`config.mk`:
```
export PLATFORM = ihp-sg13g2
export DESIGN_NAME = burst_grant_arb
export DESIGN_NICKNAME = d
export VERILOG_FILES = /design/src/rtl/burst_grant_arb_pkg.sv /design/src/rtl/burst_rr_pick.sv /design/src/rtl/burst_grant_arb.sv
export SDC_FILE = /design/constraint.sdc
export NUM_CORES = 1
export LEC_CHECK = 0
export ABC_CLOCK_PERIOD_IN_PS = 3400
export BUFFER_PORTS_ARGS = -buffer_cell sg13g2_buf_2
export CORE_MARGIN = 20
export CORE_UTILIZATION = 60
export CTS_BUF_LIST = sg13g2_buf_8
export DETAILED_ROUTE_END_ITERATION = 10
export GPL_ROUTABILITY_DRIVEN = 0
export GPL_TIMING_DRIVEN = 0
export HOLD_SLACK_MARGIN = 0.08
export PLACE_DENSITY = 0.85
export SYNTH_ARGS = -nofsm -noshare
export SYNTH_HDL_FRONTEND = slang
export SYNTH_SLANG_ARGS = --single-unit
export TNS_END_PERCENT = 5
```
`constraint.sdc`:
```
create_clock -name clk -period 3.4 [get_ports clk]
set_input_delay 0.34 -clock clk [delete_from_list [all_inputs] [get_ports clk]]
set_output_delay 0.34 -clock clk [all_outputs]
set_load 0.03 [all_outputs]
```
`src/rtl/burst_grant_arb_pkg.sv`:
```
// burst_grant_arb_pkg: shared state type, default sizes and one-hot helper for the burst-grant arbiter.
package burst_grant_arb_pkg;
   localparam int DEF_NUM_REQ = 4;
   localparam int DEF_CNT_W   = 3;
   localparam int MAX_REQ     = 8;
   typedef enum logic {IDLE, BURST} state_e;
   function automatic logic [MAX_REQ-1:0] onehot(input logic [2:0] id);
      return MAX_REQ'(1) << id;
   endfunction
endpackage

```
`src/rtl/burst_rr_pick.sv`:
```
// burst_rr_pick: combinational round-robin picker returning the first eligible index at or after ptr, wrapping.
module burst_rr_pick #(
   parameter int NUM_REQ = 4,
   parameter int ID_W    = $clog2(NUM_REQ)
) (
   input  logic [NUM_REQ-1:0] elig,
   input  logic [ID_W-1:0]    ptr,
   output logic               valid,
   output logic [ID_W-1:0]    winner
);
   logic [ID_W-1:0] idx;
   always_comb begin
      valid  = 1'b0;
      winner = '0;
      idx    = '0;
      for (int i = NUM_REQ - 1; i >= 0; i--) begin
         idx = ID_W'((int'(ptr) + i) % NUM_REQ);
         if (elig[idx]) begin
            valid  = 1'b1;
            winner = idx;
         end
      end
   end
endmodule

```
`src/rtl/burst_grant_arb.sv`:
```
// burst_grant_arb: round-robin arbiter issuing fixed-length gnt bursts with a last marker and sticky protocol checking.
module burst_grant_arb
   import burst_grant_arb_pkg::*;
#(
   parameter int NUM_REQ = DEF_NUM_REQ,
   parameter int CNT_W   = DEF_CNT_W,
   parameter int ID_W    = $clog2(NUM_REQ)
) (
   input  logic                     clk,
   input  logic                     reset_n,
   input  logic [NUM_REQ-1:0]       req,
   input  logic [NUM_REQ*CNT_W-1:0] num_grants,
   output logic [NUM_REQ-1:0]       gnt,
   output logic [NUM_REQ-1:0]       last,
   output logic                     busy,
   output logic [ID_W-1:0]          owner,
   output logic                     err
);
   state_e             state_q, state_d;
   logic [ID_W-1:0]    rr_ptr_q, rr_ptr_d, owner_q, owner_d, pick_id;
   logic [CNT_W-1:0]   rem_q, rem_d, cnt;
   logic [NUM_REQ-1:0] gnt_q, gnt_d, last_q, last_d, mask_q, mask_d, chk_q, chk_d, win_oh, own_oh;
   logic               busy_q, busy_d, err_q, err_d, pick_vld;

   burst_rr_pick #(.NUM_REQ(NUM_REQ), .ID_W(ID_W)) u_pick (
      .elig   (req & ~mask_q),
      .ptr    (rr_ptr_q),
      .valid  (pick_vld),
      .winner (pick_id)
   );

   always_comb begin
      cnt = '0;
      for (int i = 0; i < NUM_REQ; i++)
         if (pick_id == ID_W'(i)) cnt = num_grants[i*CNT_W +: CNT_W];
      win_oh   = NUM_REQ'(onehot(3'(pick_id)));
      own_oh   = NUM_REQ'(onehot(3'(owner_q)));
      state_d  = state_q;
      rr_ptr_d = rr_ptr_q;
      owner_d  = owner_q;
      rem_d    = rem_q;
      gnt_d    = gnt_q;
      last_d   = last_q;
      busy_d   = busy_q;
      mask_d   = '0;
      // mask_q ages into chk_q so the finished owner's req is checked two edges after its last beat
      chk_d    = mask_q;
      err_d    = err_q | (|(req & chk_q));
      if (state_q == IDLE) begin
         if (pick_vld) begin
            state_d  = BURST;
            owner_d  = pick_id;
            rr_ptr_d = (pick_id == ID_W'(NUM_REQ - 1)) ? '0 : pick_id + 1'b1;
            rem_d    = cnt;
            busy_d   = 1'b1;
            gnt_d    = (cnt != '0) ? win_oh : '0;
            last_d   = (cnt <= CNT_W'(1)) ? win_oh : '0;
         end
      end else if (|last_q) begin
         state_d = IDLE;
         gnt_d   = '0;
         last_d  = '0;
         busy_d  = 1'b0;
         mask_d  = own_oh;
      end else begin
         rem_d  = rem_q - 1'b1;
         last_d = (rem_d == CNT_W'(1)) ? own_oh : '0;
         err_d  = err_d | ~req[owner_q];
      end
   end

   always_ff @(posedge clk or negedge reset_n)
      if (!reset_n) begin
         state_q  <= IDLE;
         rr_ptr_q <= '0;
         owner_q  <= '0;
         rem_q    <= '0;
         gnt_q    <= '0;
         last_q   <= '0;
         busy_q   <= 1'b0;
         mask_q   <= '0;
         chk_q    <= '0;
         err_q    <= 1'b0;
      end else begin
         state_q  <= state_d;
         rr_ptr_q <= rr_ptr_d;
         owner_q  <= owner_d;
         rem_q    <= rem_d;
         gnt_q    <= gnt_d;
         last_q   <= last_d;
         busy_q   <= busy_d;
         mask_q   <= mask_d;
         chk_q    <= chk_d;
         err_q    <= err_d;
      end

   assign gnt   = gnt_q;
   assign last  = last_q;
   assign busy  = busy_q;
   assign owner = owner_q;
   assign err   = err_q;
endmodule

```
==> results by stage, run 1 <==
STA:
- The max-slew headroom at the worst pin is 0.8451.
- Clock skew on the completed layout was measured at about 0.0022 ns.
- Setup violations remaining at the end of the flow were counted as 0.
- Setup repair after global routing left no endpoint under its margin.
- For the final routed database, the setup TNS stands at 0 ns.
- The final hold violation count is 0.
- The final period utilization is 0.4967.
- The slew at the pin closest to its max-slew limit is 0.3885 ns.
- The number of max-slew violations in the final report came to 0.
- The max-fanout violation count was 0.
- Counting I/O delays and the setup requirement, the final critical path takes 1.689 ns.
- Derived from the worst setup path, the maximum achievable clock frequency is 0.5921 GHz.

Routing:
- The first detailed-routing pass took 4 iterations.
- The via count normalized by instance count is between 6 and 7.
- Dividing the detail-routed wire length by the instance count gives 25.86 µm.
- The count of nets left with antenna violations after detail routing is 0.
- The DRC violation count after routing is 0.
- For this block, wires on Metal2 add up to 2527 µm.
- The final layout contains routed wiring with a total length of 4784 µm.
- The routed layout has 1181 vias.
- The initial detailed-routing violation count is 100.
- The Metal4 layer wire length in the routed design is between 100 and 150 µm.
- After detailed routing, the Metal3 layer carries 2130 µm of wire.

Clock tree:
- For this design, the CTS-stage hold fixing added 0 buffers.
- The number of buffers added for setup after CTS is 0.
- The clock transition time at the flip-flop clock pins of the worst setup and hold paths is about 0.030 ns.
- The quantity of gates resized following cts is 0.
- Buffers inserted during clock tree synthesis total 5.
- The clock drives 26 sinks.
- Counting along the longest clock path gives a buffer depth of 2.
- Clock latency on the worst-skew pair, taken at its later pin, is 0.14 ns.
- The H-tree generated during clock tree synthesis spans 2 levels.
- Clock tree synthesis selected as its root buffer the cell sg13g2_buf_8.
- TritonCTS built the clock tree.

Power and ir drop:
- For this design the static power due to leakage is 0.07673 µW.
- The share of total power dissipated in combinational logic is 0.320.
- The clock group share of total power is 0.164.
- The peak supply drop is 0.003438 V.
- The final total power is about 1100 µW.
- Internal power comes to roughly 810 µW.
- The sequential group share of total power is 0.516.
- The net switching power figure is 315.0 µW.
- The power per cell area is 388.7 nW/µm².
- The fraction of power spent switching nets is 0.2802.

Synthesis:
- The share of synthesized area occupied by flip-flops and latches is 0.5185.
- Each instance of the synthesized netlist takes up on average 17.18 µm².
- The top-area cell type share of the netlist area is 0.5185.
- After synthesis the netlist holds a flip-flop and latch count of 26.
- Yosys attributes the largest share of cell area to sg13g2_dfrbpq_1 (52%), sg13g2_mux4_1 (6.2%), sg13g2_o21ai_1 (5.9%), sg13g2_nor2_1 (4.4%), sg13g2_inv_1 (4.2%).
- The largest total area in the synthesized netlist belongs to sg13g2_dfrbpq_1.
- Counting every instance in the synthesized netlist gives roughly 140.
- For this run, the number of Yosys warnings is 1.
- Among all flip-flop cells after synthesis, the most frequent one is sg13g2_dfrbpq_1.
- The number of different library cells in the post-synthesis netlist is 30.
- The post-synthesis cell area is 2457 µm².
- The synthesized net count is approximately 160.

Global route:
- The number of antenna violations at the first check in global routing is 0.
- The first global-routing pass estimated 7711 µm of wire.
- Entering global routing, the biggest net connects 9 pins.
- The busiest layer in global routing is Metal2.
- The Metal3 global-route usage is 0.1033.
- The Metal4 capacity usage during global routing is 0.
- The total overflow left after global routing is 0.
- The overall fraction of global-route tracks in use is 0.06538.
- The via count of the first global-routing pass is 1198.
- The Metal2 layer usage reported by global route is 0.1667.

Finish:
- The number of nets at the end of the flow is 203.
- The final core utilization is 0.7547.
- For this run, the number of standard cells in the final layout without fillers is between 150 and 200.
- The repair_antennas step left the layout with diodes totalling 0.
- The fraction of final layout cells sized beyond drive strength 1 is 0.2270.
- The synthesis-to-finish area growth is 17.73%.

Die:
- Pin placement for this block handled 30 I/O pins.
- The starting utilization of the core area is 0.6411.
- The flow inserted 0 tap cells.
- The die height is just over 100 µm.
- The die area is about 11000 µm².
- The number of standard-cell rows in the floorplan is 16.
- The core area is 3832 µm².
- The width of the die is about 100 µm.

Critical path:
- Data arrives at the worst endpoint at approximately 1.7 ns.
- The critical path data required time is 3.42 ns.
- The slowest stage of the critical path is the sg13g2_a221oi_1 cell.
- The critical path is of the input port to flip-flop type.
- Traced cell by cell, the critical path runs through buf_2 > nor2b_1 > mux2_1 > a221oi_1 > buf_8 > buf_1 > mux4_1 > a21oi_2.
- Across all register-to-register paths, the minimum setup slack is 1.76 ns.
- On the worst path, the slowest cell contributes a delay of 0.34 ns.
- The launch point of the critical path is req[0].
- In this run the critical register-to-register path is launched from rr_ptr_q[1].
- For the worst flop-to-flop path, the logic depth is 7.
- The capturing element of the worst setup path is rem_q[2].
- The worst setup path is captured at a flip-flop.
- The startpoint type of the worst setup path is an input port.
- The maximum fanout along the worst path is 8.
- The endpoint identified for the worst register-to-register timing path is rem_q[2].

Placed design:
- The HPWL after detailed placement is 3849 µm.
- The port buffer count is 29.
- The placed instance count is ~180.

Status:
- The run finished with clean final reports.

Job:
- The tool flagged a number of max-cap violations equal to 0.

Worst hold path:
- The class of the tightest hold or removal check is flip-flop to flip-flop.
[layout make-up]
| class | instances | area [µm²] |
|---|---|---|
| timing repair buffer | 35 | 306.6 |
| clock inverter | 2 | 10.89 |
| sequential | 26 | 1274 |
| inverter | 19 | 103.4 |
| fill | 172 | 939.9 |
| multi-input combinational | 95 | 1040 |
| clock buffer | 5 | 117.9 |
| buffer | 3 | 39.92 |
[power by group through the flow]
stage                     combinational, µW  sequential, µW  clock [µW]
final                                   360             580         184
after global routing                    391             587         195
after CTS                               360             580         185
after detailed placement                357             583           0
after global placement                  343             578           0
after floorplan                         228             606           0
[cells in the final DEF, fill, tap and decap left out, drive strengths merged, types with 4 or more instances in the layout]
| master | count |
|---|---|
| mux4 | 4 |
| nor2 | 15 |
| nor2b | 4 |
| nand3 | 4 |
| nand2 | 11 |
| inv | 21 |
| a22oi | 7 |
| and2 | 6 |
| dfrbpq | 26 |
| o21ai | 16 |
| buf | 43 |
[cells by family after synthesis]
logic type / Yosys count / synth area share
AOI/OAI and AO/OA: 31 / 0.1306
xor gates and xnor gates: 1 / 0.005909
and+or+nand+nor: 57 / 0.2098
buffers and inverters: 22 / 0.05835
DFF: 26 / 0.5185
muxes: 6 / 0.07682
[through the flow]
| stage | area [µm²] | setup slack (ns) | hold WS (ns) |
|---|---|---|---|
| 6_report | 2892 | 1.711 | 0.2073 |
| 5_1_grt | 2892 | 1.658 | 0.2129 |
| 4_1_cts | 2892 | 1.703 | 0.2083 |
| 3_5_place_dp | 2763 | 1.584 | 0.2017 |
| 3_3_place_gp | 2720 | 1.805 | 0.1952 |
| 2_1_floorplan | 2457 | 2.021 | 0.1931 |
[layer usage]
metal | vias to the layer above | part of all wire
Metal5 | - | 0
Metal4 | 0 | 0.026
Metal3 | 37 | 0.45
Metal2 | 545 | 0.53
Metal1 | 599 | -
[worst max-delay path, delay by kind of cell]
kind / cells / cell delay [ns]
simple gates: 1 / 0.11
mux: 2 / 0.43
buf+inv: 3 / 0.42
compound gates: 2 / 0.41
[how the worst min path moves through the flow]
stage	to	startpoint	depth (start not counted)
floorplan	chk_q[0]	chk_d[0]	0
global placement	chk_q[0]	chk_d[0]	0
detailed placement	chk_q[0]	chk_d[0]	0
CTS	chk_q[0]	chk_d[0]	0
global route	chk_q[0]	chk_d[0]	0
finish	chk_q[0]	chk_d[0]	0
[flip-flops by register name (all words and copies together) (netlist names)]
signal / cells
chk_d: 4
chk_q: 4
gnt: 4
last: 4
rem_q: 3
owner: 2
rr_ptr_q: 2
busy: 1
err: 1
state_q: 1
[Yosys cell counts, drive strengths merged (4+ instances only)]
library cell and count:
nor2 15, nand2 11, nor2b 4, nand3 4, and2 6, mux4 4, o21ai 16, inv 19
dfrbpq 26, a22oi 7
Note: power is estimated with default switching activity, not from simulation.
==> run 2, diff against run 1 <==
--- a/config.mk
+++ b/config.mk
@@ -5,16 +5,17 @@
 export SDC_FILE = /design/constraint.sdc
 export NUM_CORES = 1
 export LEC_CHECK = 0
-export ABC_CLOCK_PERIOD_IN_PS = 3400
+export ABC_AREA = 1
+export ABC_CLOCK_PERIOD_IN_PS = 1650
 export BUFFER_PORTS_ARGS = -buffer_cell sg13g2_buf_2
 export CORE_MARGIN = 20
-export CORE_UTILIZATION = 60
+export CORE_UTILIZATION = 57
 export CTS_BUF_LIST = sg13g2_buf_8
 export DETAILED_ROUTE_END_ITERATION = 10
 export GPL_ROUTABILITY_DRIVEN = 0
 export GPL_TIMING_DRIVEN = 0
 export HOLD_SLACK_MARGIN = 0.08
-export PLACE_DENSITY = 0.85
+export PLACE_DENSITY = 0.8
 export SYNTH_ARGS = -nofsm -noshare
 export SYNTH_HDL_FRONTEND = slang
 export SYNTH_SLANG_ARGS = --single-unit
==> constraint.sdc (replaced) <==
create_clock -name clk -period 1.65 [get_ports clk]
set_input_delay 0.165 -clock clk [delete_from_list [all_inputs] [get_ports clk]]
set_output_delay 0.165 -clock clk [all_outputs]
set_load 0.03 [all_outputs]
==> run 2 against run 1 <==
  * Synthesized cell count increased by 35%
  * Cell count up 37%
  * Utilization increased by 0.87 points
  * Clock skew about the same
  * Cell area rose by 16%
  * Worst hold slack lost 0.0049 ns
  * Synthesized area grew 11%
  * Sequential share of layout area is 6.2 points lower
  * Largest cell class is now multi-input combinational cells
==> results by stage, run 2 <==
Die:
- The number of standard-cell rows in the floorplan was 17 (+1).
- The starting utilization of the core area is 0.6199 (-0.02119).
- The width of the die came to 109.3 µm (+5.1%).
- The die area is 11940 µm² (+10%).
- The die height is 109.3 µm (+5.1%).
- The number of top-level pins is 30 (unchanged).
- The number of well taps came to 0 (unchanged).
- The core area is 4411 µm² (+15%).

Critical path:
- The critical path's top delay family is simple AND/OR/NAND/NOR gates.
- The critical path's largest stage delay was 0.20 ns (-0.14 ns).
- The critical path depth in cells is 16 (+8).
- The number of buffer and inverter stages on the critical path is 5 (+2).
- The maximum fanout along the worst path is 8 (unchanged).
- The critical path data required time is 1.67 ns (-1.75 ns).
- STA classifies the critical path endpoint as a flip-flop.
- STA classifies the critical path startpoint as a flip-flop.
- The kind of critical path is flip-flop to flip-flop.
- The depth of the worst register-to-register path is 16 (+9).
- The arrival time reported for the critical path endpoint was 1.66 ns (-0.05 ns).
- The slowest stage of the critical path is the sg13g2_dfrbpq_2 cell.
- The signal on the critical path passes through buf_16 > inv_8 > nand3_1 > a21oi_2 > buf_1 > nor2b_1 > nand2_2 > a21oi_2 > buf_2 > buf_2 > nand3_1 > nand2_1 > nor2_2 > nand3_1 > nand2_1 > nand2_1.

Status:
- The run finished with clean final reports.

Global route:
- The total grt overflow is 0 (unchanged).
- The largest net degree at the start of global routing is 9 (unchanged).
- The number of antenna violations at the first check in global routing is 0 (unchanged).
- The overall fraction of global-route tracks in use is 0.06279 (-0.002589).
- The via count of the first global-routing pass is 1402 (+17%).
- The first-pass GRT wire length is 8596 µm (+11%).

Synthesis:
- The register bit total from synthesis is 26 (unchanged).
- The top flip-flop cell by instance count after synthesis is sg13g2_dfrbpq_1.
- The cell count after synthesis is 193 (+35%).
- Counting instances in the post-synthesis netlist gives the leading cell types as sg13g2_nand2_1 (49), sg13g2_nand3_1 (30), sg13g2_dfrbpq_1 (26).
- The post-synthesis cell area came to 2734 µm² (+11%).
- The number of warnings printed during yosys synthesis is 1 (unchanged).
- Sorting the synthesized cells by area gives the leading types as sg13g2_dfrbpq_1 (47%), sg13g2_nand2_1 (13%), sg13g2_nand3_1 (10%), sg13g2_nor2_1 (5.3%), sg13g2_inv_1 (3.0%).
- Among all cell types in the netlist, the one instantiated most often is sg13g2_nand2_1.
- The mean instance size in the synthesized netlist was 14.17 µm² (-18%).
- The top-area cell type share of the netlist area was 0.4658 (-0.05269).
- The number of different library cells in the post-synthesis netlist is 25 (-17%).
- The share of synthesized area occupied by flip-flops and latches was 0.4658 (-0.05269).
- The cell taking the most area after synthesis is sg13g2_dfrbpq_1.
- The synthesized net count is 211 (+31%).

Finish:
- The fraction of final layout cells sized beyond drive strength 1 is 0.2638 (+0.03675).
- The antenna diode count is 0 (unchanged).
- The number of nets at the end of the flow is 272 (+34%).
- The top cell types in the final layout, fill and taps aside, are sg13g2_nand2_1 (45), sg13g2_buf_2 (32), sg13g2_nand3_1 (30).
- The final core utilization is 0.7635 (+0.008737).
- The library cell used most frequently in the layout, excluding fill and tap cells, is sg13g2_nand2_1.
- From synthesis to final layout, the design area changed by 23.16%.
- The non-filler instance count after layout came to 254 (+37%).

Clock tree:
- The insertion delay of the later-clocked pin in the worst-skew pair is 0.14 ns (about the same).
- The buffer levels on the longest clock path was 2 (unchanged).
- The hold buffer count at cts came to 0 (unchanged).
- The CTS buffer count is 5 (unchanged).
- The clock transition time at the flip-flop clock pins of the worst setup and hold paths was 0.03 ns (about the same).
- The total clock sinks is 26 (unchanged).
- The number of H-tree levels is 2 (unchanged).
- The cell sitting at the root of the clock tree is a sg13g2_buf_8.
- TritonCTS built the clock tree.

Job:
- The number of violations of the max-capacitance limit is 0 (unchanged).

STA:
- The max-fanout violation count was 0 (unchanged).
- The final-report setup violation count is 0 (unchanged).
- The final hold violation count is 0 (unchanged).
- Setup repair after global routing could not meet its margin everywhere.
- Counting I/O delays and the setup requirement, the final critical path takes approximately 1.6 ns.
- The highest achievable clock rate is roughly 0.61 GHz.
- The slew at the pin closest to its max-slew limit is 0.2945 ns (-0.09397 ns).
- The max-slew headroom at the worst pin is 0.8825 (+0.03748).
- The setup clock skew after layout came to 0.002507 ns (+0.0003385 ns).
- The number of max-slew violations in the final report is 0 (unchanged).
- The final period utilization is 0.9968.

Routing:
- The final routed wire length divided by cell count was 22.26 µm (-14%).
- The first-pass detailed-route iteration total is 4 (unchanged).
- The via count normalized by instance count is 6.063 (-5.0%).
- The initial detailed-routing violation count came to 123 (+23%).
- The number of vias in the routed layout is 1540 (+30%).
- The count of nets left with antenna violations after detail routing is 0 (unchanged).
- The DRC violation count after routing is 0 (unchanged).
- The detailed-route wire length is 5653 µm (+18%).

Worst hold path:
- The number of cells on the worst hold path is 0 (unchanged).
- The path class of the tightest hold or removal check is flip-flop to flip-flop.

Placed design:
- The port buffer count was 29 (unchanged).
- The HPWL after detailed placement is 4277 µm (+11%).
- The placed instance count is 229 (+29%).
## run 2: cell families (layout without fill, tap and decap cells)
group | Yosys count | count (layout) | share of synthesized area
AO/OA/AOI/OAI | 14 | 14 | 0.05772
XOR/XNOR | 2 | 2 | 0.01062
buffers and inverters | 18 | 79 | 0.05574
flip-flops | 26 | 26 | 0.4658
AND/OR/NAND/NOR | 133 | 133 | 0.4101
## run 2: cell type report
cell class,count,area (µm²)
Clock inverter,2,10.89
Sequential cell,26,1276
Clock buffer,5,117.9
Buffer,2,52.62
Timing Repair Buffer,54,466.3
Multi-Input combinational cell,149,1344
Inverter,16,99.79
Fill cell,198,1043
## run 2: repair_timing
action | 4_1_cts | 5_1_grt
pin swaps | 2 | 12
endpoints found under the setup margin | 4 | 11
setup buffers | 1 | 17
gates resized for setup | 2 | 11
## run 2: routing by layer
metal   wire, µm  global-route usage
Metal4       254                   0
Metal2      3303              0.1792
Metal5         0                   0
Metal3      2095             0.08447
## run 2: metrics by stage
| stage | setup slack [ns] | hold WS, ns | setup TNS, ns | instance area [µm²] |
|---|---|---|---|---|
| 4_1_cts | 0.007340 | 0.2028 | 0 | 3192 |
| 3_3_place_gp | 0.07617 | 0.1962 | 0 | 2997 |
| 6_report | 0.005231 | 0.2025 | 0 | 3368 |
| 3_5_place_dp | -0.06268 | 0.1943 | -0.2254 | 3048 |
| 5_1_grt | -0.1485 | 0.2050 | -0.7319 | 3368 |
| 2_1_floorplan | 0.2841 | 0.1930 | 0 | 2734 |
## run 2: worst paths after layout
check,startpoint,endpoint,slack [ns]
worst min-delay path,chk_d[0],chk_q[0],0.20
min in group asynchronous,reset_n,last[2],0.44
worst max-delay path,rr_ptr_q[0],gnt[0],0.005
worst max register to register,rr_ptr_q[0],gnt[0],0.005
max in group asynchronous,reset_n,busy,1.08
worst min register to register,chk_d[0],chk_q[0],0.20
Power of run 2 is left out: the tool's default activity adds up to more than one toggle a clock period on the data nets, which glitch-free logic cannot reach.
==> run 3, diff against run 2 <==
--- a/config.mk
+++ b/config.mk
@@ -6,16 +6,16 @@
 export NUM_CORES = 1
 export LEC_CHECK = 0
 export ABC_AREA = 1
-export ABC_CLOCK_PERIOD_IN_PS = 1650
+export ABC_CLOCK_PERIOD_IN_PS = 1400
 export BUFFER_PORTS_ARGS = -buffer_cell sg13g2_buf_2
 export CORE_MARGIN = 20
-export CORE_UTILIZATION = 57
+export CORE_UTILIZATION = 52
 export CTS_BUF_LIST = sg13g2_buf_8
 export DETAILED_ROUTE_END_ITERATION = 10
 export GPL_ROUTABILITY_DRIVEN = 0
 export GPL_TIMING_DRIVEN = 0
 export HOLD_SLACK_MARGIN = 0.08
-export PLACE_DENSITY = 0.8
+export PLACE_DENSITY = 0.76
 export SYNTH_ARGS = -nofsm -noshare
 export SYNTH_HDL_FRONTEND = slang
 export SYNTH_SLANG_ARGS = --single-unit
==> constraint.sdc (replaced) <==
create_clock -name clk -period 1.4 [get_ports clk]
set_input_delay 0.14 -clock clk [delete_from_list [all_inputs] [get_ports clk]]
set_output_delay 0.14 -clock clk [all_outputs]
set_load 0.03 [all_outputs]
==> run 3 against run 2 <==
  * The run now ends with setup timing unresolved
  * Setup slack lost 0.17 ns
  * Cell count is 4.3% higher
  * Global-route usage increased by 0.44 points
  * Die area grew 6.0%
  * Critical path depth is 1 lower
  * Worst hold slack better by 0.0045 ns
==> results by stage, run 3 (synthesis gave the netlist of run 2 again) <==
STA:
- The total negative slack is -1.908 ns (-1.908 ns).
- The minimum clock period is 1.565 ns (-0.07975 ns).
- The final-report setup violation count came to 14 (+14).
- Setup repair after global routing could not meet its margin everywhere.
- The max-slew headroom at the worst pin came to 0.8770 (-0.005552).
- The final period utilization is 1.118 (+0.1210).
- The max-fanout violation count is 0 (unchanged).
- The setup clock skew after layout is 0.003592 ns (+0.001085 ns).
- The worst slack on hold paths was 0.2069 ns (+0.004466 ns).
- The number of max-slew violations in the final report is 0 (unchanged).
- The final hold violation count is 0 (unchanged).
- The slew at the pin closest to its max-slew limit is 0.3084 ns (+0.01392 ns).
- The worst path setup slack after routing is -0.1650 ns (-0.1702 ns).
- The highest achievable clock rate was 0.6390 GHz (+5.1%).

Global route:
- The overall fraction of global-route tracks in use came to 0.06721 (+0.004414).
- The number of antenna violations at the first check in global routing is 0 (unchanged).
- The largest net degree at the start of global routing is 9 (unchanged).
- The total grt overflow came to 0 (unchanged).
- The via count of the first global-routing pass is 1511 (+7.8%).
- The first-pass GRT wire length is 9367 µm (+9.0%).

Critical path:
- Traced cell by cell, the critical path runs through buf_16 > inv_8 > nand3_1 > buf_1 > a21oi_2 > nand2_2 > nand2_2 > a21oi_2 > buf_1 > nand3_1 > nand2_1 > nor2_2 > nand3_1 > nand2_1 > nand2_2.
- The depth of the worst register-to-register path is 15 (-1).
- Among all stages on the critical path, the largest delay is contributed by sg13g2_dfrbpq_2.
- The number of buffer and inverter stages on the critical path is 4 (-1).
- The arrival time reported for the critical path endpoint is 1.59 ns (-0.07 ns).
- The critical path data required time is 1.43 ns (-0.24 ns).
- The critical path's top delay family is simple AND/OR/NAND/NOR gates.
- The kind of critical path is flip-flop to flip-flop.
- The critical path depth in cells is 15 (-1).
- The critical path's largest stage delay came to 0.20 ns (about the same).
- STA classifies the critical path startpoint as a flip-flop.
- The worst setup path is captured at a flip-flop.
- The maximum fanout along the worst path is 8 (unchanged).

Placed design:
- The HPWL after detailed placement was 4244 µm (-0.77%).
- The placed instance area came to 3048 µm² (unchanged).
- The port buffer count is 29 (unchanged).

Clock tree:
- The buffer levels on the longest clock path is 2 (unchanged).
- The total clock sinks was 26 (unchanged).
- The CTS buffer count is 5 (unchanged).
- The clock transition time at the flip-flop clock pins of the worst setup and hold paths was 0.03 ns (about the same).
- The tree is rooted in a sg13g2_buf_8.
- TritonCTS built the clock tree.
- The insertion delay of the later-clocked pin in the worst-skew pair is 0.14 ns (about the same).
- The number of H-tree levels is 2 (unchanged).
- The hold buffer count at cts was 0 (unchanged).

Die:
- The number of top-level pins is 30 (unchanged).
- The number of well taps came to 0 (unchanged).
- The core area is 4899 µm² (+11%).
- The die height was 112.5 µm (+3.0%).
- The width of the die was 112.5 µm (+3.0%).
- The number of standard-cell rows in the floorplan is 18 (+1).
- The die area is 12660 µm² (+6.0%).
- The starting utilization of the core area is 0.5581 (-0.06176).

Routing:
- The number of vias in the routed layout was 1554 (+0.91%).
- The final routed wire length divided by cell count is 22.39 µm (+0.60%).
- The via count normalized by instance count is 5.864 (-3.3%).
- The count of nets left with antenna violations after detail routing is 0 (unchanged).
- The initial detailed-routing violation count was 108 (-12%).
- The DRC violation count after routing is 0 (unchanged).
- The detailed-route wire length is 5933 µm (+5.0%).
- The first-pass detailed-route iteration total came to 4 (unchanged).

Finish:
- The synthesis-to-finish area growth is 28.27%.
- The most common cell after layout, fill and taps aside is sg13g2_nand2_1.
- Leaving out fill and tap cells, the most frequent cells in the layout are sg13g2_nand2_1 (40), sg13g2_buf_1 (33), sg13g2_nand3_1 (30), sg13g2_buf_2 (30), sg13g2_dfrbpq_1 (25).
- The fraction of final layout cells sized beyond drive strength 1 is 0.2981 (+0.03433).
- The number of nets at the end of the flow came to 283 (+4.0%).
- The antenna diode count was 0 (unchanged).
- The post-route cell area is 3507 µm² (+4.1%).
- The final core utilization is 0.7159 (-0.04755).

Worst hold path:
- The number of cells on the worst hold path is 0 (unchanged).
- In this run the worst hold path is classified as flip-flop to flip-flop.

Status:
- The final reports fail on setup timing.
- The run finished, with violations left.

Job:
- The number of violations of the max-capacitance limit is 0 (unchanged).
## run 3: worst paths after layout
path | slack [ns] | to | startpoint
hold / removal | 0.21 | chk_q[2] | chk_d[2]
max in group asynchronous | 0.85 | busy | reset_n
setup reg to reg | -0.17 | gnt[3] | rr_ptr_q[0]
min in group asynchronous | 0.40 | last[2] | reset_n
setup / recovery | -0.17 | gnt[3] | rr_ptr_q[0]
hold reg to reg | 0.21 | chk_q[2] | chk_d[2]
## run 3: final cells by class
type	count	area [µm²]
fillers	229	1392
multi-input cells	149	1383
flip-flops and latches	26	1276
repair buffers	65	566.1
clock buffers	5	117.9
inverters	16	101.6
plain buffers	2	52.62
clock inverters	2	10.89
## run 3: per-layer routing
layer   up-vias  track usage  routed length (µm)
Metal1      798            -                   -
Metal2      703       0.2008                3586
Metal3       53      0.08396                2102
Metal4        0            0                 244
Metal5        -            0                   0
## run 3: metrics by stage
| step | setup WS [ns] | instances |
|---|---|---|
| after floorplan | 0.03414 | 193 |
| after global placement | -0.1608 | 222 |
| after detailed placement | -0.2931 | 229 |
| after CTS | -0.09494 | 258 |
| after global routing | -0.3079 | 265 |
| final | -0.1650 | 265 |
## run 3: what timing repair did
action	in CTS	in global routing
resized for setup	18	7
pin swaps	14	10
endpoints found under the setup margin	11	16
setup buffers	22	7
Power of run 3 is left out for the same reason.
